### src/rtl/clock_glyph_streamer.sv
// rtl/clock_glyph_streamer.sv - hh:mm:ss keeper that streams "HH:MM:SS" glyph pixels from a char ROM
// Optional build macro CLOCK_STREAMER_BLINK_EN blanks both colons while the snapshot seconds are odd.
module clock_glyph_streamer #(
    parameter int GLYPH_W = 13,
    parameter int GLYPH_H = 24,
    parameter int ADDR_W  = 9,
    parameter int PIX_W   = 24
) (
    input  logic               clk,
    input  logic               reset,
    input  logic               tick_sec,
    input  logic               load,
    input  logic [23:0]        load_time,
    input  logic               mode_12h,
    input  logic               refresh,
    output logic [ADDR_W-1:0]  rom_addr,
    input  logic [GLYPH_W-1:0] rom_data,
    output logic [PIX_W-1:0]   pix_data,
    output logic               pix_valid,
    input  logic               pix_ready,
    output logic               busy,
    output logic               frame_done
);
    localparam int CW = $clog2(GLYPH_W);
    localparam int RW = $clog2(GLYPH_H + 1);
    localparam logic [ADDR_W-1:0] GH = ADDR_W'(GLYPH_H);

    typedef enum logic [2:0] {S_IDLE, S_ADDR, S_FETCH, S_LOAD, S_SHIFT, S_DONE} state_t;

    state_t            state_q;
    logic [7:0]        hh_q, mm_q, ss_q;
    logic [7:0][3:0]   codes_q, live_codes;
    logic [2:0]        char_q;
    logic [RW-1:0]     rowcnt_q;
    logic [CW-1:0]     col_q;
    logic [GLYPH_W-1:0] row_q;
    logic [ADDR_W-1:0] rom_addr_q;
    logic [PIX_W-1:0]  pix_data_q;
    logic              pix_valid_q, busy_q, frame_done_q;
    logic [7:0]        hour_disp, hb, mb, sb;
    logic [3:0]        colon;

    // Values stay below 70, so six conditional subtractions always finish the split.
    function automatic logic [7:0] bcd(input logic [7:0] v);
        logic [7:0] r;
        logic [3:0] t;
        r = v;
        t = 4'd0;
        for (int i = 0; i < 6; i++) begin
            if (r >= 8'd10) begin
                r = r - 8'd10;
                t = t + 4'd1;
            end
        end
        return {t, 4'd0} + r;
    endfunction

    function automatic logic [ADDR_W-1:0] addr_of(input logic [3:0] code, input logic [RW-1:0] row);
        return ADDR_W'(code) * GH + ADDR_W'(row);
    endfunction

`ifdef CLOCK_STREAMER_BLINK_EN
    assign colon = ss_q[0] ? 4'd11 : 4'd10;
`else
    assign colon = 4'd10;
`endif

    always_comb begin
        hour_disp = hh_q;
        if (mode_12h) begin
            if (hh_q == 8'd0)
                hour_disp = 8'd12;
            else if (hh_q > 8'd12)
                hour_disp = hh_q - 8'd12;
        end
        hb = bcd(hour_disp);
        mb = bcd(mm_q);
        sb = bcd(ss_q);
        live_codes[0] = (mode_12h && hb[7:4] == 4'd0) ? 4'd11 : hb[7:4];
        live_codes[1] = hb[3:0];
        live_codes[2] = colon;
        live_codes[3] = mb[7:4];
        live_codes[4] = mb[3:0];
        live_codes[5] = colon;
        live_codes[6] = sb[7:4];
        live_codes[7] = sb[3:0];
    end

    always_ff @(posedge clk or posedge reset) begin
        if (reset) begin
            hh_q <= 8'd0;
            mm_q <= 8'd0;
            ss_q <= 8'd0;
        end else if (load) begin
            hh_q <= load_time[23:16];
            mm_q <= load_time[15:8];
            ss_q <= load_time[7:0];
        end else if (tick_sec) begin
            if (ss_q == 8'd59) begin
                ss_q <= 8'd0;
                if (mm_q == 8'd59) begin
                    mm_q <= 8'd0;
                    hh_q <= (hh_q == 8'd23) ? 8'd0 : hh_q + 8'd1;
                end else begin
                    mm_q <= mm_q + 8'd1;
                end
            end else begin
                ss_q <= ss_q + 8'd1;
            end
        end
    end

    // rom_addr is registered on entry to ADDR so the ROM sees it for the whole ADDR cycle.
    always_ff @(posedge clk or posedge reset) begin
        if (reset) begin
            state_q      <= S_IDLE;
            codes_q      <= '0;
            char_q       <= 3'd0;
            rowcnt_q     <= '0;
            col_q        <= '0;
            row_q        <= '0;
            rom_addr_q   <= '0;
            pix_data_q   <= '0;
            pix_valid_q  <= 1'b0;
            busy_q       <= 1'b0;
            frame_done_q <= 1'b0;
        end else begin
            case (state_q)
                S_IDLE: begin
                    if (refresh) begin
                        codes_q    <= live_codes;
                        char_q     <= 3'd0;
                        rowcnt_q   <= '0;
                        rom_addr_q <= addr_of(live_codes[0], '0);
                        busy_q     <= 1'b1;
                        state_q    <= S_ADDR;
                    end
                end
                S_ADDR:  state_q <= S_FETCH;
                S_FETCH: state_q <= S_LOAD;
                S_LOAD: begin
                    row_q       <= rom_data;
                    col_q       <= CW'(GLYPH_W - 1);
                    pix_data_q  <= {PIX_W{rom_data[GLYPH_W-1]}};
                    pix_valid_q <= 1'b1;
                    state_q     <= S_SHIFT;
                end
                S_SHIFT: begin
                    if (pix_ready) begin
                        if (col_q != '0) begin
                            col_q      <= col_q - 1'b1;
                            pix_data_q <= {PIX_W{row_q[col_q - 1'b1]}};
                        end else begin
                            pix_valid_q <= 1'b0;
                            pix_data_q  <= '0;
                            if (rowcnt_q != RW'(GLYPH_H - 1)) begin
                                rowcnt_q   <= rowcnt_q + 1'b1;
                                rom_addr_q <= addr_of(codes_q[char_q], rowcnt_q + 1'b1);
                                state_q    <= S_ADDR;
                            end else if (char_q != 3'd7) begin
                                char_q     <= char_q + 3'd1;
                                rowcnt_q   <= '0;
                                rom_addr_q <= addr_of(codes_q[char_q + 3'd1], '0);
                                state_q    <= S_ADDR;
                            end else begin
                                busy_q       <= 1'b0;
                                frame_done_q <= 1'b1;
                                state_q      <= S_DONE;
                            end
                        end
                    end
                end
                S_DONE: begin
                    frame_done_q <= 1'b0;
                    state_q      <= S_IDLE;
                end
                default: state_q <= S_IDLE;
            endcase
        end
    end

    assign rom_addr   = rom_addr_q;
    assign pix_data   = pix_data_q;
    assign pix_valid  = pix_valid_q;
    assign busy       = busy_q;
    assign frame_done = frame_done_q;
endmodule

### config.mk
export PLATFORM = asap7
export DESIGN_NAME = clock_glyph_streamer
export DESIGN_NICKNAME = d
export VERILOG_FILES = /design/src/rtl/clock_glyph_streamer.sv
export SDC_FILE = /design/constraint.sdc
export NUM_CORES = 1
export LEC_CHECK = 0
export BUFFER_PORTS_ARGS = -buffer_cell BUFx4_ASAP7_75t_R
export CAP_MARGIN = 20
export CORE_MARGIN = 1
export CORE_UTILIZATION = 55
export CORNER = BC
export DETAILED_ROUTE_END_ITERATION = 8
export HOLD_SLACK_MARGIN = 3.0
export PLACE_DENSITY_LB_ADDON = 0.2
export SYNTH_ARGS = -nofsm -noshare
export SYNTH_HDL_FRONTEND = slang
export SYNTH_SLANG_ARGS = --single-unit
### constraint.sdc
# times in ps, capacitances in fF
create_clock -name clk -period 820 [get_ports clk]
set_input_delay 41 -clock clk [delete_from_list [all_inputs] [get_ports clk]]
set_output_delay 41 -clock clk [all_outputs]
set_load 0.5 [all_outputs]
==> metrics.txt, run 1 <==
pin count of the biggest net entering global routing=64; fin nets=1320; detailed placer's ending HPWL=2011 um; htree depth=3; CP Class=register to register; Stages on worst setup path=22; CTS Sinks=87; CTS resizes=0; Critical Path, Cell by Cell=AO21x1 > AND4x1 > OR3x1 > AO21x1 > AO221x1 > OR5x1 > OA211x2 > AND3x1 > AO21x1 > INVx1 > AO21x1 > FAx1 > INVx1 > OR3x1 > AO21x1 > AND4x1 > AO21x1 > AND4x1 > NOR2x1 > AO21x1 > XNOR2x2 > AO21x1; P&R area growth vs syn=7.880%; fmax=1432 MHz; Worst VDD drop=8.648 mV; Synth warnings=1; Die X=18.07 um; Yosys top cell area share=23.21%; First-pass DRT Iterations=4; critical path capture point type=register; routed len/inst=1.888 um; overall routed net length=2635 um; root buf cell=BUFx4; Crit-path slowest cell=DFFASRHQNx1; CTS Buf Count=9; clock latency on the worst-skew pair=52 ps; GRT Total Usage=9.770%; core area=255.5 um2; Tot Pwr=1.977 mW; Place WS=132.1 ps; total power density per cell area=12900 mW/mm2; ys async rst share=100.0%; row cnt=59; vias in the first global route=9766; Cell variety after synth=47; Tightest Pin Transition=184.9 ps; most frequent cells after synthesis=122 x AO21x1, 95 x INVx1, 87 x DFFASRHQNx1; outcome=finished, final reports clean; M2 WL=1037 um; CP Buf/Inv Count=2; Worst path max stage delay=82 ps; arrival time worst endpoint=736 ps; Antenna Cells=0; RD Place Congestion=0.5843; CP top delay family=compound AO/OA/AOI/OAI gates; Hold WC Path Type=input port to asynchronous set/reset pin; top_reg_cell synth=DFFASRHQNx1; syn_area_per_cell=0.1202 um2; cell taking the most area after synthesis=DFFASRHQNx1; WL M3=1386 um; Die ar.=326.6 um2; clk buf depth=2; Final ANT Viol Nets=0; leakage power=88.32 nW; FF-to-FF path depth=22; Mapped Area=142.1 um2; # setup viols final=0; DR WL M4=177 um; Worst-path clk slew=24 ps; TNS Setup=0 ps; pins over their slew limit=0; number of synthesized register bits=87; RSZ-0062 raised after global routing=no; CP Launch Type=register; Initial Utilization=55.62%; Crit path top cell by count=AO21x1; Hold Vio Cnt, Final=0; total grt overflow=0; CTS Hold Bufs=4; minimum clock period=698.4 ps; Worst Skew=5.458 ps; Max FO, Critical Path=16; fraction of layout instances using a drive strength above 1=31.69%; IO Pins=80; drt via density=7.754; Layout Utilization=60.00%; CP required=858 ps; worst setup margin=121.6 ps; Post-CTS Setup Bufs=0; maximum capacitance violations=0; DR iter-0 viols=271; first-pass GRT wire length=4425 um; Die Ht=18.07 um; PortBufs=79; Layout fillers=1422; DRC errors left=0; crit share post-route=85.17%; most common cell in the netlist=AO21x1; synthesized instance count=1182; top post-synthesis cells by area=DFFASRHQNx1 23%, AO21x1 7.5%, OA21x2 5.5%, NAND2x1 5.3%, XNOR2x2 5.1%; register area share after synthesis=23.21%; routed via count=10830; Max transition margin=42.20%; CTS tree=done
-- flip-flops by register name, indices dropped and copies added (netlist names) --
register and flops:
hh_q 8, pix_valid 1, codes_q 25, ss_q 8
col_q 4, frame_done 1, row_q 13, mm_q 8
pix_data 1, busy 1, char_q 3, state_q 3
rom_addr 6, rowcnt_q 5
-- stage by stage --
stage | std cells | hold WS, ps | area [um2]
finish | 1396 | 5.038 | 153.3
global route | 1396 | 3.448 | 153.3
CTS | 1391 | 3.017 | 152.9
detailed placement | 1371 | 38.54 | 150.1
global placement | 1371 | 38.17 | 150.1
floorplan | 1268 | 36.90 | 145.9
-- layout make-up --
class / instances / area [um2] / share of cell area (%)
clock buffer: 9 / 0.9185 / 0.5992
clock inverter: 7 / 1.662 / 1.084
inverter: 95 / 4.170 / 2.720
multi-input combinational: 904 / 97.51 / 63.61
sequential: 87 / 32.98 / 21.51
tap: 118 / 3.441 / 2.245
tie: 87 / 3.805 / 2.482
timing repair buffer: 89 / 8.806 / 5.745
-- report_power, final --
group / switching [mW] / internal (mW) / total, mW
Clock: 0.0712 / 0.0357 / 0.107
Sequential: 0.0722 / 0.234 / 0.306
Combinational: 0.765 / 0.799 / 1.56
-- cell families after synthesis --
logic type | share of synthesized area [%]
xor+xnor | 7.347
buf+inv | 8.137
simple gates | 28.05
flops | 23.21
compound gates | 32.61
fa+ha+maj | 0.6156
other cells | 0.03078
-- layer usage --
metal  track usage, %  vias to the layer above  share of wire, %
M6                  0                        0                 0
M4              1.975                       49               6.7
M5              1.308                        0               1.3
M3              21.10                      525                53
M1                  -                     4279                 -
M2              22.89                     5972                39
M7                  0                        -                 0
-- worst paths after layout --
check | start | end | slack (ps)
setup reg to reg | ss_q[2] | codes_q[27] | 122
min in group clk | load_time[17] | hh_q[1] | 6
max in group asynchronous | reset | rom_addr[8] | 702
hold / removal | reset | ss_q[6] | 5
hold reg to reg | codes_q[4] | codes_q[4] | 39
setup / recovery | ss_q[2] | codes_q[27] | 122
-- placed cells by master (no fill, tap or decap), types with 59 or more instances in the layout --
master	count
AND3x1	73
DFFASRHQNx1	87
NAND2x1	86
OA21x2	76
AND2x2	59
INVx1	94
AO21x1	122
OR3x1	60
TIEHIx1	87
BUFx4	88
Note: power is estimated with default switching activity, not from simulation.
==> inputs of run 2 (changes only) <==
--- a/config.mk
+++ b/config.mk
@@ -12,7 +12,7 @@
 export CORNER = BC
 export DETAILED_ROUTE_END_ITERATION = 8
 export HOLD_SLACK_MARGIN = 3.0
-export PLACE_DENSITY_LB_ADDON = 0.2
+export PLACE_DENSITY = 0.76
 export SYNTH_ARGS = -nofsm -noshare
 export SYNTH_HDL_FRONTEND = slang
 export SYNTH_SLANG_ARGS = --single-unit
==> constraint.sdc (replaced) <==
# times in ps, capacitances in fF
create_clock -name clk -period 770 [get_ports clk]
set_input_delay 38.5 -clock clk [delete_from_list [all_inputs] [get_ports clk]]
set_output_delay 38.5 -clock clk [all_outputs]
set_load 0.5 [all_outputs]
==> run 2 against run 1 <==
Compared with the run above: worst setup slack worse by 12 ps; via count down 0.55%; global-route usage about the same; sequential power up 6%; critical path type unchanged; highest routed layer unchanged.
==> metrics.txt, run 2 (synthesized netlist as in run 1, its figures left out) <==
Tightest Pin Transition=186.7 ps (was 184.9 ps); # setup viols final=0 (unchanged); CP Buf/Inv Count=0 (was 2); TNS Setup=0 ps (unchanged); Max transition margin=41.66% (was 42.20%); routed len/inst=1.886 um (was 1.888 um); CP required=809 ps (was 858 ps); Final ANT Viol Nets=0 (unchanged); crit share post-route=85.80% (was 85.17%); max reg flops=25 (unchanged); final hold slack=5.873 ps (was 5.038 ps); fmax=1514 MHz (was 1432 MHz); most frequent cells in the layout=122 x AO21x1, 94 x INVx1, 88 x BUFx4 (unchanged); fraction of layout instances using a drive strength above 1=32.38% (was 31.69%); Die ar.=326.6 um2 (unchanged); core area=255.5 um2 (unchanged); pins over their slew limit=0 (unchanged); Worst path max stage delay=68 ps (was 82 ps); routed via count=10770 (was 10830); Worst-path clk slew=23 ps (was 24 ps); Crit-path slowest cell=DFFASRHQNx1 (unchanged); leading cell type in the layout, fill and taps excluded=AO21x1 (unchanged); pin count of the biggest net entering global routing=66 (was 64); root buf cell=BUFx4 (unchanged); Hold Vio Cnt, Final=0 (unchanged); Hold WC Path Type=input port to register (was input port to asynchronous set/reset pin); P&R area growth vs syn=8.547% (was 7.880%); Layout fillers=1427 (was 1422); clock latency on the worst-skew pair=52 ps (about the same); Critical Path, Cell by Cell=AND4x1 > AOI211x1 > AO21x1 > AO22x1 > AO32x2 > AND5x2 > NOR3x2 > AOI211x1 > OR3x1 > OA21x2 > XOR2x2 > AO221x2 > OR3x1 > OA211x2 > XOR2x2 > OR3x2 > AND4x1 > OA22x2 (was AO21x1 > AND4x1 > OR3x1 > AO21x1 > AO221x1 > OR5x1 > OA211x2 > AND3x1 > AO21x1 > INVx1 > AO21x1 > FAx1 > INVx1 > OR3x1 > AO21x1 > AND4x1 > AO21x1 > AND4x1 > NOR2x1 > AO21x1 > XNOR2x2 > AO21x1); Worst Skew=4.807 ps (was 5.458 ps); total power density per cell area=13680 mW/mm2 (was 12900 mW/mm2); Initial Utilization=55.62% (unchanged); GRT Total Usage=9.807% (was 9.770%); critical path capture point type=register (unchanged); CP Class=register to register (unchanged); First-pass DRT Iterations=4 (unchanged); Largest regs=codes_q: 25 flops, row_q: 13 flops (unchanged); Die X=18.07 um (unchanged); total grt overflow=0 (unchanged); arrival time worst endpoint=700 ps (was 736 ps); IO Pins=80 (unchanged); first-pass GRT wire length=4402 um (was 4425 um); PortBufs=79 (unchanged); DRC errors left=0 (unchanged); CTS resizes=0 (unchanged); RSZ-0062 raised after global routing=no (unchanged); clk buf depth=2 (unchanged); RD Place Congestion=0.5886 (was 0.5843); maximum capacitance violations=0 (unchanged); Die Ht=18.07 um (unchanged); Reg with most FFs=codes_q (unchanged); detailed placer's ending HPWL=2049 um (was 2011 um); Max FO, Critical Path=11 (was 16); drt via density=7.641 (was 7.754); Antenna Cells=0 (unchanged); CP Launch Type=register (unchanged); fin nets=1333 (was 1320); overall routed net length=2657 um (was 2635 um); leakage power=88.90 nW (was 88.32 nW); htree depth=3 (unchanged); outcome=finished, final reports clean (unchanged); Worst VDD drop=8.969 mV (was 8.648 mV); vias in the first global route=9734 (was 9766); minimum clock period=660.6 ps (was 698.4 ps); row cnt=59 (unchanged); DR iter-0 viols=361 (was 271); CTS Sinks=87 (unchanged); CP top delay family=compound AO/OA/AOI/OAI gates (unchanged); CTS tree=done (unchanged); Tot Pwr=2.109 mW (was 1.977 mW); CTS Buf Count=9 (unchanged)
-- run 2: cell types whose count changed in the layout (fill, tap and decap cells not counted) --
cell / before / now
BUFx3: 1 / 3
CKINVDCx10: 1 / 0
BUFx2: 9 / 20
CKINVDCx8: 0 / 1
-- run 2: where the power goes --
part	internal (mW)	leakage (nW)	switching, mW	total [mW]
clock network	0.0376	1.38	0.0747	0.112
registers	0.249	10.3	0.0762	0.325
logic	0.855	77.3	0.817	1.67
total	1.14	88.9	0.968	2.11
-- run 2: routing by layer --
| metal | routed length, um | vias to the layer above | global-route usage [%] |
|---|---|---|---|
| M4 | 179 | 47 | 1.975 |
| M1 | - | 4305 | - |
| M6 | 0 | 0 | 0 |
| M5 | 35 | 0 | 1.320 |
| M3 | 1406 | 490 | 21.21 |
| M7 | 0 | - | 0 |
| M2 | 1037 | 5924 | 22.93 |
-- run 2: what timing repair did --
action / 4_1_cts / 5_1_grt
hold endpoints to repair: 16 / 6
hold buffers: 14 / 6
setup endpoints to repair: 0 / 0
setup buffers: 0 / 0
-- run 2: through the flow --
| step | setup slack [ps] | utilization [%] | instances | instance area, um2 |
|---|---|---|---|---|
| after CTS | 112.4 | 60.20 | 1403 | 153.8 |
| after detailed placement | 117.8 | 58.80 | 1373 | 150.2 |
| after global routing | 90.94 | 60.37 | 1409 | 154.2 |
| final | 109.4 | 60.37 | 1409 | 154.2 |
| after floorplan | 142.0 | - | 1268 | 145.9 |
| after global placement | 126.7 | 58.80 | 1373 | 150.2 |
-- run 2: final timing paths --
kind / endpoint / startpoint / cells past startpoint / slack [ps]
hold reg to reg: rom_addr[3] / rom_addr[3] / 1 / 39
min in group asynchronous: ss_q[4] / reset / 3 / 14
setup / recovery: rom_addr[5] / hh_q[4] / 18 / 109
max in group asynchronous: rom_addr[3] / reset / 4 / 648
hold / removal: hh_q[1] / load_time[17] / 3 / 6
setup reg to reg: rom_addr[5] / hh_q[4] / 18 / 109
-- run 2: layout make-up --
class                      instances  area (um2)  share of cell area [%]
inverter                          95       4.170                   2.703
timing repair buffer             102       9.783                   6.343
multi-input combinational        904       97.51                   63.22
clock buffer                       9      0.9185                  0.5955
clock inverter                     7       1.633                   1.059
sequential                        87       32.98                   21.38
tie                               87       3.805                   2.467
tap                              118       3.441                   2.231
-- run 2: worst min-delay path, delay by kind of cell --
kind	cells	cell delay [ps]
buffers and inverters	1	16
AOI/OAI and AO/OA	2	15
